$ cat src/rtl/gnrc_slot_alloc.sv
// gnrc_slot_alloc: registered bitmap slot allocator.
// A used/free bitmap is searched for the lowest free slot. That slot is
// pre-loaded into an output register, marked used at the same time, and
// offered on a valid/ready handshake. A released slot re-enters the pool
// on the following cycle, because the search only ever reads the
// registered bitmap.

// gnrc_lzc_bin: binary zero counter with an empty flag.
// MODE = 0 counts trailing zeros, which gives the index of the lowest set
// bit. MODE = 1 counts leading zeros. When the input is all zero, cnt_o
// reads 0 and empty_o is raised.
module gnrc_lzc_bin #(
  parameter int unsigned WIDTH = 8,
  parameter bit          MODE  = 1'b0,
  localparam int unsigned CNT_W = (WIDTH > 1) ? $clog2(WIDTH) : 1
) (
  input  logic [WIDTH-1:0] in_i,
  output logic [CNT_W-1:0] cnt_o,
  output logic             empty_o
);

  // Priority scan. The last matching bit seen wins, so the loop direction
  // selects either the lowest or the highest set bit.
  always_comb begin
    cnt_o   = '0;
    empty_o = (in_i == '0);
    if (MODE == 1'b0) begin
      for (int i = WIDTH - 1; i >= 0; i--) begin
        if (in_i[i]) begin
          cnt_o = CNT_W'(i);
        end
      end
    end else begin
      for (int i = 0; i < WIDTH; i++) begin
        if (in_i[i]) begin
          cnt_o = CNT_W'(WIDTH - 1 - i);
        end
      end
    end
  end

endmodule

module gnrc_slot_alloc #(
  parameter int unsigned NUM_SLOTS = 16,
  localparam int unsigned IDX_WIDTH = $clog2(NUM_SLOTS),
  localparam int unsigned CNT_WIDTH = $clog2(NUM_SLOTS + 1)
) (
  input  logic                 clk_i,
  input  logic                 rst_i,
  output logic                 alloc_valid_o,
  input  logic                 alloc_ready_i,
  output logic [IDX_WIDTH-1:0] alloc_idx_o,
  input  logic                 free_valid_i,
  input  logic [IDX_WIDTH-1:0] free_idx_i,
  output logic [CNT_WIDTH-1:0] used_cnt_o,
  output logic                 full_o,
  output logic                 err_o
);

  localparam int unsigned EXT_SLOTS = 1 << IDX_WIDTH;
  localparam logic [NUM_SLOTS-1:0] ONE_HOT0 = NUM_SLOTS'(1);

  logic [NUM_SLOTS-1:0] used_q, used_d;
  logic                 out_valid_q, out_valid_d;
  logic [IDX_WIDTH-1:0] out_idx_q, out_idx_d;
  logic [CNT_WIDTH-1:0] cnt_q, cnt_d;
  logic                 err_q, err_d;

  logic [IDX_WIDTH-1:0] search_idx;
  logic                 none;
  logic                 handshake;
  logic                 load;
  logic [EXT_SLOTS-1:0] used_ext;
  logic                 idx_in_range;
  logic                 rel_legal;
  logic                 rel_ok;
  logic [NUM_SLOTS-1:0] load_mask;
  logic [NUM_SLOTS-1:0] rel_mask;

  // Lowest free slot, looking only at the registered bitmap.
  gnrc_lzc_bin #(
    .WIDTH (NUM_SLOTS),
    .MODE  (1'b0)
  ) u_search (
    .in_i    (~used_q),
    .cnt_o   (search_idx),
    .empty_o (none)
  );

  // The bitmap is zero-padded up to a power of two. This lets an
  // out-of-range release index be looked up safely; it reads as free.
  always_comb begin
    used_ext                = '0;
    used_ext[NUM_SLOTS-1:0] = used_q;
  end

  // Handshake, load and release qualification. The pre-loaded slot is
  // already marked used, but the consumer does not own it yet, so it
  // cannot be released.
  always_comb begin
    handshake    = out_valid_q && alloc_ready_i;
    load         = (!out_valid_q || handshake) && !none;
    idx_in_range = ({1'b0, free_idx_i} < (IDX_WIDTH + 1)'(NUM_SLOTS));
    rel_legal    = idx_in_range && used_ext[free_idx_i] &&
                   !(out_valid_q && (free_idx_i == out_idx_q));
    rel_ok       = free_valid_i && rel_legal;
  end

  // Next-state computation. A load always targets a free bit and a release
  // always targets a used bit, so the two masks never overlap. The counter
  // can therefore add the load and subtract the release independently.
  always_comb begin
    load_mask   = load   ? (ONE_HOT0 << search_idx) : '0;
    rel_mask    = rel_ok ? (ONE_HOT0 << free_idx_i) : '0;
    used_d      = (used_q | load_mask) & ~rel_mask;
    cnt_d       = cnt_q + CNT_WIDTH'(load) - CNT_WIDTH'(rel_ok);
    out_valid_d = out_valid_q;
    out_idx_d   = out_idx_q;
    if (load) begin
      out_valid_d = 1'b1;
      out_idx_d   = search_idx;
    end else if (handshake) begin
      out_valid_d = 1'b0;
    end
    err_d = free_valid_i && !rel_legal;
  end

  // State registers. Reset is asynchronous and clears everything,
  // including any offer in flight.
  always_ff @(posedge clk_i or posedge rst_i) begin
    if (rst_i) begin
      used_q      <= '0;
      out_valid_q <= 1'b0;
      out_idx_q   <= '0;
      cnt_q       <= '0;
      err_q       <= 1'b0;
    end else begin
      used_q      <= used_d;
      out_valid_q <= out_valid_d;
      out_idx_q   <= out_idx_d;
      cnt_q       <= cnt_d;
      err_q       <= err_d;
    end
  end

  assign alloc_valid_o = out_valid_q;
  assign alloc_idx_o   = out_idx_q;
  assign used_cnt_o    = cnt_q;
  assign full_o        = (cnt_q == CNT_WIDTH'(NUM_SLOTS));
  assign err_o         = err_q;

endmodule

$ cat config.mk
export PLATFORM = asap7
export DESIGN_NAME = gnrc_slot_alloc
export DESIGN_NICKNAME = d
export VERILOG_FILES = /design/src/rtl/gnrc_slot_alloc.sv
export SDC_FILE = /design/constraint.sdc
export NUM_CORES = 1
export LEC_CHECK = 0
export BUFFER_PORTS_ARGS = -buffer_cell BUFx2_ASAP7_75t_R
export CORE_MARGIN = 2
export CORE_UTILIZATION = 54
export CORNER = WC
export CTS_CLUSTER_SIZE = 20
export DETAILED_ROUTE_END_ITERATION = 8
export PLACE_DENSITY = 0.75
export SETUP_SLACK_MARGIN = 50.0
export SLEW_MARGIN = 15
export SYNTH_ARGS = -nofsm -noshare
export SYNTH_HDL_FRONTEND = slang
export SYNTH_SLANG_ARGS = --single-unit
$ cat constraint.sdc
# times in ps, capacitances in fF
create_clock -name clk_i -period 580 [get_ports clk_i]
set_input_delay 29 -clock clk_i [delete_from_list [all_inputs] [get_ports clk_i]]
set_output_delay 29 -clock clk_i [all_outputs]
set_load 1 [all_outputs]
# After elaboration in Yosys (flattened, before gate mapping)
# Cells that the tools add are included.
# W data, S select, Z words.
# totals
ramBits,0
mem_count,0
register_bits,27
out_inout_bits,12
romBits,0
latch_bits,0
inputBits,8
# op_classes
n_addsub,2
muxes,22
mul,0
div_mod_pow,0
n_eq_ne,2
reduce_logical,13
bitwise_logic,4
order_cmp,1
n_shift,2
# ops
cell,n
$mux W4,16
$mux W16,2
$not A16 Y16,2
$shl A1 B4 Y16 const A,2
$and A16 B16 Y16,1
$logic_not A16 Y1,1
$or A16 B16 Y16,1
$logic_and A1 B1 Y1,6
$add A5 B1 Y5,1
$eq A5 B5 Y1 const B,1
$lt A4 B5 Y1 const B,1
$sub A5 B1 Y5,1
$bmux W1 S4,1
$eq A4 B4 Y1,1
$logic_not A1 Y1,4
$mux W1,3
$reduce_bool A2 Y1,1
$logic_or A1 B1 Y1,1

# Logic depth before layout (Yosys ltp)
# Gate-level depths: netlist (run 1).
# depth
depth_word,21
mapped_depth,14
mapped_depth_nobuf,12

# Modules after synthesis
# From an unflattened synthesis (run 1), not the netlist that was laid out.
# hier_totals
hier_cells,223
hier_area_um2,28.621
# by_module_without_submodules
module,area_per_inst_um2,cells_each,n_inst
gnrc_slot_alloc,25.486,186,1
gnrc_lzc_bin,3.135,37,1

# Worst setup path after synthesis (run 1)
# OpenSTA, ideal clock, no wires.
# synth_path
path_type,register -> register
from,register used_q[3] (netlist: used_ext[3])
to,register cnt_q[4] (netlist: used_cnt_o[4])
arrival_time_ps,606.2
path_slack_ps,-60.5
stages_incl_launch_ff,12
synth_period_minus_slack_ps,640.5
n_path_buf,1
cell_sequence,DFFASRHQNx1 -> BUFx6f -> OR4x2 -> OR4x1 -> OA21x2 -> OR3x1 -> AO21x1 -> FAx1 -> INVx1 -> OR4x1 -> AND2x2 -> XNOR2x2
# synth_between
elab_chain_cells,6
word_cells_on_any_way,10
cone_classes,add/sub (2); mux (2); bitwise (1); reduce/logical (5)
# synth_lines
item,line,text
from (decl),64,"logic [NUM_SLOTS-1:0] used_q, used_d;"
from (signal assigned),139,used_q <= used_d;
$not A16 Y16,86,".in_i (~used_q),"
$logic_not A16 Y1,26,empty_o = (in_i == '0);
$logic_not A1 Y1,103,load = (!out_valid_q || handshake) && !none;
$logic_and A1 B1 Y1,103,
$add A5 B1 Y5,117,cnt_d = cnt_q + CNT_WIDTH'(load) - CNT_WIDTH'(rel_ok);
$sub A5 B1 Y5 (*),117,
named net cnt_d[4],67,"logic [CNT_WIDTH-1:0] cnt_q, cnt_d;"
to (signal assigned),142,cnt_q <= cnt_d;
to (decl),67,
# The timed path passes the listed nets; every way through them passes the cells marked *. The select of a mux whose other input is x is not followed.
# A chain may end at the register's enable or synchronous reset.

# Worst setup path after layout (run 1)
# layout_path
from,register used_q[14] (netlist: used_ext[14])
to,register cnt_q[2] (netlist: used_cnt_o[2])
# The elaborated chain is that of the path after synthesis.

==> flow_summary_export.csv, run 1 <==
group,metric,value,unit
clocking,clk_latency,83,ps
placed_design,port_buffers,19,
power,p_leak,360,nW
power,p_int,0.176,mW
setup_path,arrival,667,ps
clocking,clock-root-buffer,"BUFx2",
clocking,cts_htree_levels,1,
job,drv_cap,0,
floorplanning,die_w,11.4,um
floorplanning,die_h,11.4,um
global_route,groute.usage.overall,6.42,%
detailed_routing,drtPass1Iterations,3,
power,p_sw_share,42.2,%
global_route,grt_max_degree,28,
power,power.share.clock,6.3,%
yosys,ys_types,39,
setup_path,end_kind,"flop",
timing,fmax,1650,MHz
yosys,yosys_warnings,1,
timing,min_period_over_period,105,%
detailed_routing,drt-initial-drc-count,76,
timing,period_needed,607,ps
placed_design,gp_congestion,0.571,
floorplanning,core_area,51.2,sq um
setup_path,cp.buffers_inverters,2,
floorplanning,dieArea,129,sq um
detailed_routing,ant_nets,0,
cells_and_area,layout-drive-gt1-share,39.8,%
setup_path,path_cells,"OR4x1 > OR4x1 > OA21x2 > OR3x1 > AO21x1 > FAx1 > BUFx2 > BUFx3 > XNOR2x2 > XNOR2x2",
yosys,netlist_area,29.2,sq um
floorplanning,num_io_pins,20,
global_route,overflow,0,
floorplanning,start_util,57.1,%
timing,tightestPinTransition,183,ps
timing,max-slew-margin-rel,42.9,%
setup_path,crit_fanout,3,
cells_and_area,nNetsFinal,334,
timing,slew_violations,0,
clocking,cts_tree,"built",
clocking,clk_path_buf_depth,2,
power,total_power,0.304,mW
status,violations,"hold timing, setup timing",
setup_path,max_stage_delay,118,ps
timing,fin_skew,12.7,ps
power,power_frac_comb,65.7,%
setup_path,cp_slowest_cell,"DFFASRHQNx1",
cells_and_area,n_antenna_cell,0,
detailed_routing,drt-total-wl,680,um
cells_and_area,final_area,37.4,sq um
yosys,yosysSeqAreaShare,35.0,%
clocking,clock-sinks,27,
setup_path,path_class,"flop to flop",
worst_hold_path,hp-class,"primary input to async pin",
setup_path,crit_family,"simple AND/OR/NAND/NOR gates",
yosys,synth.ff_latch_count,27,
timing,rsz0062_at_grt,"true",
yosys,synthFlopType,"DFFASRHQNx1",
power,ir_worst_vdd,2.09,mV
placed_design,place_area,36.0,sq um
floorplanning,row_count,26,
setup_path,worstPathRequired,640,ps
yosys,synth_cells,223,
yosys,ys_async_sr_fraction,100,%
cells_and_area,area_delta_synth_final,28.0,%
placed_design,post-dp-hpwl,534,um
timing,finalHoldViolations,5,
detailed_routing,wl_m2,237,um
detailed_routing,dr_wl_m3,342,um
timing,setup_slack,-27.1,ps
timing,finalSetupViolCount,2,
detailed_routing,wire_per_inst,1.81,um
detailed_routing,vias_per_cell,6.81,
setup_path,critPathLaunchType,"flop",
power,switching_power,0.129,mW
setup_path,reg2reg_slack,-27,ps
yosys,synth_area_per_cell,0.131,sq um
clocking,cts_buffers,3,
global_route,first_global_vias,2222,
clocking,path_clk_slew,83,ps
status,outcome,"complete, but fails checks",
power,power_density,8150,nW/um^2
detailed_routing,num_vias,2560,
timing,whs,-0.418,ps
power,seqPwrFrac,28.0,%
detailed_routing,drcViolationCount,0,
detailed_routing,wl_m4,88,um
global_route,grt_first_pass_wirelength,1060,um
power by group through the flow:
stage          registers [mW]  clock network [mW]  logic [mW]
2_1_floorplan          0.0930                   0       0.134
3_3_place_gp           0.0873                   0       0.187
3_5_place_dp           0.0879                   0       0.188
4_1_cts                0.0855              0.0193       0.193
5_1_grt                0.0868              0.0208       0.208
6_report               0.0853              0.0193       0.200
layout make-up:
| class | instances | area, sq um |
|---|---|---|
| well taps | 52 | 1.52 |
| flip-flops and latches | 27 | 10.2 |
| clock inverters | 1 | 0.0875 |
| multi-input cells | 151 | 16.5 |
| fillers | 286 | 13.8 |
| clock buffers | 3 | 0.219 |
| repair buffers | 79 | 6.02 |
| inverters | 36 | 1.57 |
| tie cells | 27 | 1.18 |
cells in the mapped netlist, types with 2 or more instances:
master       instances  area [sq um]
AO21x1              13          1.14
OR2x2                3         0.262
AOI22x1             11          1.60
OR5x1                2         0.233
INVx1               36          1.57
BUFx2                4         0.292
OR4x1                6         0.612
OR4x2                7         0.816
OA31x2               2         0.437
NAND2x1             15          1.31
OR3x1               14          1.22
AND3x1              11         0.962
OA211x2              5         0.583
AND4x1               4         0.408
NAND3x1              3         0.481
XNOR2x2              7          1.12
DFFASRHQNx1         27          10.2
AOI21x1              6         0.700
OA21x2               6         0.612
NOR2x1              14          1.22
AND2x2               8         0.700
OAI21x1              2         0.233
state kept, by name (all words and copies together) (netlist names):
name,flops
alloc_valid_o,1
used_ext,16
err_o,1
alloc_idx_o,4
used_cnt_o,5
placed cells by master, fill, tap and decap left out, types with 2 or more instances in the layout:
| cell | netlist | final |
|---|---|---|
| OA21x2 | 6 | 6 |
| OA31x2 | 2 | 2 |
| OAI21x1 | 2 | 2 |
| NOR2x1 | 14 | 14 |
| BUFx2 | 4 | 72 |
| INVx1 | 36 | 36 |
| OA211x2 | 5 | 5 |
| TIEHIx1 | 1 | 27 |
| OR4x2 | 7 | 7 |
| BUFx3 | 1 | 8 |
| OR2x2 | 3 | 3 |
| OR3x1 | 14 | 14 |
| AO21x1 | 13 | 13 |
| NAND2x1 | 15 | 15 |
| XNOR2x2 | 7 | 7 |
| OR4x1 | 6 | 6 |
| NAND3x1 | 3 | 3 |
| AND3x1 | 11 | 11 |
| DFFASRHQNx1 | 27 | 27 |
| BUFx6f | 1 | 2 |
| AND4x1 | 4 | 4 |
| AOI21x1 | 6 | 6 |
| OR5x1 | 2 | 2 |
| AOI22x1 | 11 | 11 |
| AND2x2 | 8 | 8 |
worst reg2reg max path: stages (launching register included):
cell,delay (ps)
DFFASRHQNx1,118
OR4x1,74
OR4x1,65
OA21x2,33
OR3x1,48
AO21x1,41
FAx1,48
BUFx2,43
BUFx3,24
XNOR2x2,52
XNOR2x2,43
stage by stage:
stage / setup WS [ps] / util, % / TNS [ps] / cells / hold slack, ps
6_report: -27.1 / 73.0 / -52.4 / 376 / -0.418
5_1_grt: -41.9 / 73.0 / -79.4 / 376 / 0.694
4_1_cts: -20.5 / 72.1 / -20.5 / 370 / 0.135
3_5_place_dp: -14.9 / 70.3 / -14.9 / 358 / 70.8
3_3_place_gp: -6.21 / 70.3 / -6.21 / 358 / 70.0
2_1_floorplan: -60.5 / - / -69.7 / 249 / 30.4
layer usage:
layer	GRT usage [%]	up-vias	share of wire, %
M1	-	950	-
M2	14.9	1404	35
M3	13.1	189	50
M4	1.74	17	13
M5	1.27	0	1.6
M6	0	0	0
M7	0	-	0
cell families after synthesis:
kind of cell               after synthesis  share of synthesized area [%]
AOI/OAI and AO/OA                       53                           22.6
xor gates and xnor gates                 7                           3.84
adders and majority gates                1                          0.699
buffers and inverters                   44                           8.19
DFF                                     27                           35.0
other                                    1                          0.150
and+or+nand+nor                         90                           29.5
what timing repair did:
item                                   4_1_cts  5_1_grt
hold buffers                                 4        2
gates resized for setup                      0        3
setup endpoints to repair                    2        3
pin swaps                                    0        9
endpoints found under the hold margin        3        3
cloned                                       0        0
setup buffers                                4        4
final timing paths:
| path | endpoint | cells after the start | start |
|---|---|---|---|
| hold / removal | alloc_idx_o[0] | 3 | rst_i |
| min in group clk_i | used_cnt_o[0] | 4 | free_valid_i |
| setup / recovery | used_cnt_o[2] | 10 | used_ext[14] |
| max in group asynchronous | used_ext[2] | 3 | rst_i |
| setup reg to reg | used_cnt_o[2] | 10 | used_ext[14] |
| hold reg to reg | alloc_idx_o[3] | 2 | alloc_idx_o[3] |
(Power assumes the default switching activity.)
==> run 2, diff against run 1 <==
- BUFFER_PORTS_ARGS: -buffer_cell BUFx2_ASAP7_75t_R -> unset
- CORE_UTILIZATION: 54 -> 57
- DONT_BUFFER_PORTS: unset -> 1
==> run 2 against run 1 <==
Effect of this change: the run ends with setup timing unresolved; core utilization rose by 0.81 points; maximum frequency increased by 0.13%; first-iteration DRC count is 7.9% higher; register-to-register slack about the same; largest power group unchanged; global-route usage up 0.18 points; sequential share of layout area up 1.6 points; flip-flop and latch count stayed put; combinational power shrank 9%; clock power increased by 19%; via count shrank 4.2%.
==> flow_summary_export.csv, run 2 (synthesis results as in run 1) <==
group,metric,value,unit
clocking,clk_path_buf_depth,2,
detailed_routing,vias_per_cell,7.07,
timing,fin_skew,8.50,ps
floorplanning,num_io_pins,20,
detailed_routing,ant_nets,0,
power,total_power,0.291,mW
placed_design,port_buffers,0,
placed_design,placed_cells,324,
floorplanning,start_util,61.2,%
clocking,clk_latency,78,ps
detailed_routing,num_vias,2452,
cells_and_area,area_delta_synth_final,20.8,%
global_route,grt_max_degree,28,
setup_path,reg2reg_depth,12,
detailed_routing,drtPass1Iterations,4,
job,drv_cap,0,
global_route,groute.usage.overall,6.60,%
cells_and_area,fillers,251,
timing,fmax,1650,MHz
global_route,grt_first_pass_wirelength,1070,um
global_route,first_global_vias,2212,
floorplanning,row_count,25,
worst_hold_path,hold_depth,2,
setup_path,arrival,661,ps
floorplanning,core_area,47.7,sq um
timing,rsz0062_at_grt,"true",
placed_design,post-dp-hpwl,504,um
timing,min_period_over_period,105,%
power,p_leak,325,nW
cells_and_area,largest_reg_flops,16,
floorplanning,dieArea,124,sq um
timing,tightestPinTransition,183,ps
cells_and_area,n_antenna_cell,0,
timing,period_needed,606,ps
clocking,clock-root-buffer,"BUFx2",
placed_design,gp_congestion,0.568,
setup_path,crit_fanout,3,
setup_path,end_kind,"flop",
setup_path,worstPathRequired,634,ps
setup_path,critPathLaunchType,"flop",
status,outcome,"complete, but fails checks",
clocking,cts_htree_levels,1,
detailed_routing,drt-initial-drc-count,82,
detailed_routing,wire_per_inst,1.92,um
cells_and_area,stdcell_count,347,
detailed_routing,drt-total-wl,666,um
power,ir_worst_vdd,2.16,mV
clocking,clock-sinks,27,
cells_and_area,mostFrequentLayoutCells,"BUFx2, INVx1, DFFASRHQNx1, TIEHIx1, NAND2x1",
timing,slew_violations,0,
timing,finalSetupViolCount,2,
cells_and_area,nNetsFinal,307,
timing,whs,3.50,ps
timing,max-slew-margin-rel,42.8,%
cells_and_area,layout_commonest_cell,"BUFx2",
clocking,path_clk_slew,72,ps
global_route,overflow,0,
timing,setup_slack,-26.3,ps
setup_path,path_class,"flop to flop",
worst_hold_path,hp-class,"primary input to flop",
clocking,cts_buffers,3,
status,violations,"setup timing",
floorplanning,die_w,11.2,um
timing,finalHoldViolations,0,
cells_and_area,layout-drive-gt1-share,34.3,%
clocking,cts_tree,"built",
detailed_routing,drcViolationCount,0,
floorplanning,die_h,11.2,um
power,power_density,8240,nW/um^2
run 2: critical path, stage by stage (launching register included):
cell and delay [ps]:
DFFASRHQNx1 109, BUFx3 37, NAND2x1 12, OA211x2 51
OR3x1 56, AO22x2 47, AO21x1 32, AO21x1 36
FAx1 39, INVx1 29, OR4x1 59, AND2x2 34
XNOR2x2 42
run 2: final cells by class:
class	count	area, sq um	share of cell area, %
timing repair buffer	52	3.85	10.9
clock buffer	4	0.423	1.20
tie	27	1.18	3.35
sequential	27	10.2	29.0
inverter	36	1.57	4.46
tap	50	1.46	4.13
multi-input combinational	151	16.5	46.9
run 2: what timing repair did:
action                                 CTS  global route
endpoints found under the hold margin   45             1
setup buffers                            4             0
gates resized for setup                  1             0
hold buffers                            14             1
pin swaps                                1             0
setup endpoints to repair                2             3
run 2: where the power goes:
group          internal [mW]  leakage (nW)  total, mW  switching, mW
clock network        0.00990          7.07     0.0229         0.0130
registers             0.0703          70.6     0.0858         0.0154
logic                 0.0880           247      0.182         0.0936
run 2: layer usage:
metal | up-vias | GRT usage [%] | routed length, um
M3 | 212 | 14.2 | 340
M4 | 21 | 1.52 | 91
M7 | - | 0 | 0
M2 | 1323 | 14.5 | 216
M1 | 896 | - | -
M6 | 0 | 0 | 0
M5 | 0 | 1.37 | 17
run 2: final timing paths:
kind / from / slack [ps] / to
max: used_ext[13] / -26 / used_cnt_o[4]
min: free_idx_i[0] / 4 / used_ext[4]
max reg2reg: used_ext[13] / -26 / used_cnt_o[4]
min reg2reg: alloc_idx_o[3] / 113 / alloc_idx_o[3]
max in group asynchronous: rst_i / 522 / used_ext[3]
min in group asynchronous: rst_i / 6 / alloc_idx_o[2]
run 2: stage by stage:
step | instance area, sq um | worst slack (ps) | util, % | setup TNS, ps
after floorplan | 30.3 | -60.5 | - | -69.7
after global placement | 33.4 | -8.17 | 70.0 | -8.17
after detailed placement | 33.4 | -17.5 | 70.0 | -17.5
after CTS | 35.2 | -19.5 | 73.7 | -19.5
after global routing | 35.3 | -40.2 | 73.9 | -57.8
final | 35.3 | -26.3 | 73.9 | -28.5
==> run 3, diff against run 2 <==
- CORE_ASPECT_RATIO: unset -> 0.6
- GPL_TIMING_DRIVEN: unset -> 0
==> run 3 against run 2 <==
Effect of this change: the run still ends with setup timing unresolved; count of clock-buffer cells in the layout stayed put; largest power group unchanged; power is 2.8% higher; maximum frequency is 5.8% lower; routed wire length is 9.5% higher; hold slack worse by 0.077 ps.
==> flow_summary_export.csv, run 3 (synthesis results as in run 1) <==
group,metric,value,unit
detailed_routing,wl_m2,299,um
global_route,overflow,0,
placed_design,port_buffers,0,
clocking,cts_buffers,3,
clocking,clk_path_buf_depth,2,
setup_path,end_kind,"flop",
floorplanning,num_io_pins,20,
setup_path,reg2reg_depth,11,
timing,rsz0062_at_grt,"true",
placed_design,post-dp-hpwl,498,um
status,outcome,"complete, but fails checks",
cells_and_area,area_delta_synth_final,23.7,%
setup_path,reg2reg_slack,-64,ps
floorplanning,start_util,62.0,%
clocking,path_clk_slew,72,ps
timing,finalHoldViolations,0,
clocking,clk_latency,79,ps
detailed_routing,num_vias,2494,
detailed_routing,drt-initial-drc-count,110,
worst_hold_path,holdPathEnd,"used_ext[7]",
global_route,first_global_vias,2131,
detailed_routing,dr_wl_m3,302,um
setup_path,arrival,707,ps
detailed_routing,ant_nets,0,
detailed_routing,drtPass1Iterations,4,
timing,max-slew-margin-rel,63.3,%
setup_path,path_cells,"BUFx3 > OR4x2 > OR4x1 > OA21x2 > OR3x1 > AO21x1 > FAx1 > INVx1 > OR4x1 > AND2x2 > XNOR2x2",
floorplanning,dieArea,126,sq um
detailed_routing,drcViolationCount,0,
timing,tightestPinTransition,117,ps
timing,slew_violations,0,
clocking,clock-root-buffer,"BUFx2",
status,violations,"setup timing",
cells_and_area,final_area,36.1,sq um
setup_path,worstPathRequired,643,ps
detailed_routing,vias_per_cell,7.21,
timing,min_period_over_period,111,%
cells_and_area,n_antenna_cell,0,
cells_and_area,stdcell_count,346,
floorplanning,row_count,19,
timing,period_needed,644,ps
placed_design,placed_cells,288,
cells_and_area,mostFrequentLayoutCells,"BUFx2, INVx1, DFFASRHQNx1, TIEHIx1, NAND2x1",
global_route,grt_max_degree,16,
cells_and_area,largest_reg_flops,16,
power,switching_power,0.128,mW
power,p_leak,349,nW
timing,finalSetupViolCount,2,
worst_hold_path,hp-class,"primary input to flop",
clocking,clock-sinks,27,
global_route,groute.usage.overall,6.95,%
detailed_routing,drt-total-wl,729,um
floorplanning,die_w,13.2,um
timing,fin_skew,7.93,ps
setup_path,max_stage_delay,114,ps
global_route,grt_first_pass_wirelength,1120,um
placed_design,place_area,31.7,sq um
clocking,cts_tree,"built",
power,ir_worst_vdd,3.87,mV
setup_path,cp_slowest_cell,"DFFASRHQNx1",
setup_path,crit_fanout,2,
setup_path,path_class,"flop to flop",
worst_hold_path,min-delay-start,"free_idx_i[2]",
timing,fin_setup_tns,-108,ps
power,power.share.clock,6.3,%
power,power_density,8270,nW/um^2
detailed_routing,wl_m4,114,um
cells_and_area,layout_commonest_cell,"BUFx2",
worst_hold_path,hold_depth,3,
setup_path,critPathLaunchType,"flop",
clocking,cts_htree_levels,1,
power,p_sw_share,43.0,%
setup_path,r2r-start,"used_ext[1]",
placed_design,gp_congestion,0.625,
job,drv_cap,0,
timing,setup_slack,-63.9,ps
floorplanning,core_area,47.1,sq um
floorplanning,die_h,9.54,um
detailed_routing,dr.max_layer_used,"M5",
detailed_routing,wire_per_inst,2.11,um
timing,fmax,1550,MHz
setup_path,reg2reg_to,"used_cnt_o[4]",
setup_path,path_common_cell,"OR4x1",
power,total_power,0.299,mW
power,p_int,0.170,mW
power,seqPwrFrac,29.5,%
cells_and_area,layout-drive-gt1-share,37.3,%
power,power_frac_comb,64.2,%
cells_and_area,nNetsFinal,318,
[run 3: metal layers]
layer	up-vias	GRT usage [%]
M1	918	-
M5	0	1.20
M2	1341	18.3
M3	218	11.9
M7	-	0
M4	17	2.48
M6	0	0
[run 3: power groups by stage]
stage | logic (mW) | registers [mW] | clock network [mW]
3_5_place_dp | 0.152 | 0.0969 | 0
6_report | 0.192 | 0.0883 | 0.0188
5_1_grt | 0.199 | 0.0897 | 0.0199
4_1_cts | 0.186 | 0.0877 | 0.0188
3_3_place_gp | 0.152 | 0.0969 | 0
2_1_floorplan | 0.134 | 0.0930 | 0
[run 3: how the worst max path moves through the flow]
stage                            start            end  slack [ps]  cells past startpoint
final                      used_ext[1]  used_cnt_o[4]         -64                     11
after global routing      used_ext[15]  used_cnt_o[4]         -73                     11
after CTS                  used_ext[1]  used_cnt_o[4]         -66                     11
after detailed placement   used_ext[2]  used_cnt_o[4]         -99                     10
after global placement     used_ext[2]  used_cnt_o[4]         -97                     10
after floorplan            used_ext[3]  used_cnt_o[4]         -60                     11
[run 3: repair_timing]
item,in CTS,in global routing
hold endpoints to repair,40,2
hold buffers,11,2
resized for setup,5,0
pin swaps,9,2
endpoints found under the setup margin,3,4
setup buffers,34,7
[run 3: final cells by class]
class | count | area, sq um
tap | 38 | 1.11
sequential | 27 | 10.2
buffer | 8 | 0.846
clock buffer | 4 | 0.292
fill | 246 | 11.0
inverter | 36 | 1.60
tie | 27 | 1.18
multi-input combinational | 151 | 16.5
timing repair buffer | 55 | 4.32
[run 3: stage by stage]
step / util, % / hold WS (ps) / setup slack, ps
final: 76.7 / 3.43 / -63.9
after global routing: 76.7 / 0.790 / -72.8
after detailed placement: 67.2 / 28.6 / -99.1
after CTS: 75.3 / 0.0808 / -66.1
after floorplan: - / 30.4 / -60.5
after global placement: 66.8 / 34.3 / -96.5
[run 3: critical path: cells and delay by family, from the launching register on]
| family | cells | cell delay (ps) |
|---|---|---|
| DFF | 1 | 114 |
| AOI/OAI and AO/OA | 2 | 75 |
| and+or+nand+nor | 5 | 281 |
| adders and majority gates | 1 | 44 |
| xor gates and xnor gates | 1 | 42 |
| buffers and inverters | 2 | 71 |
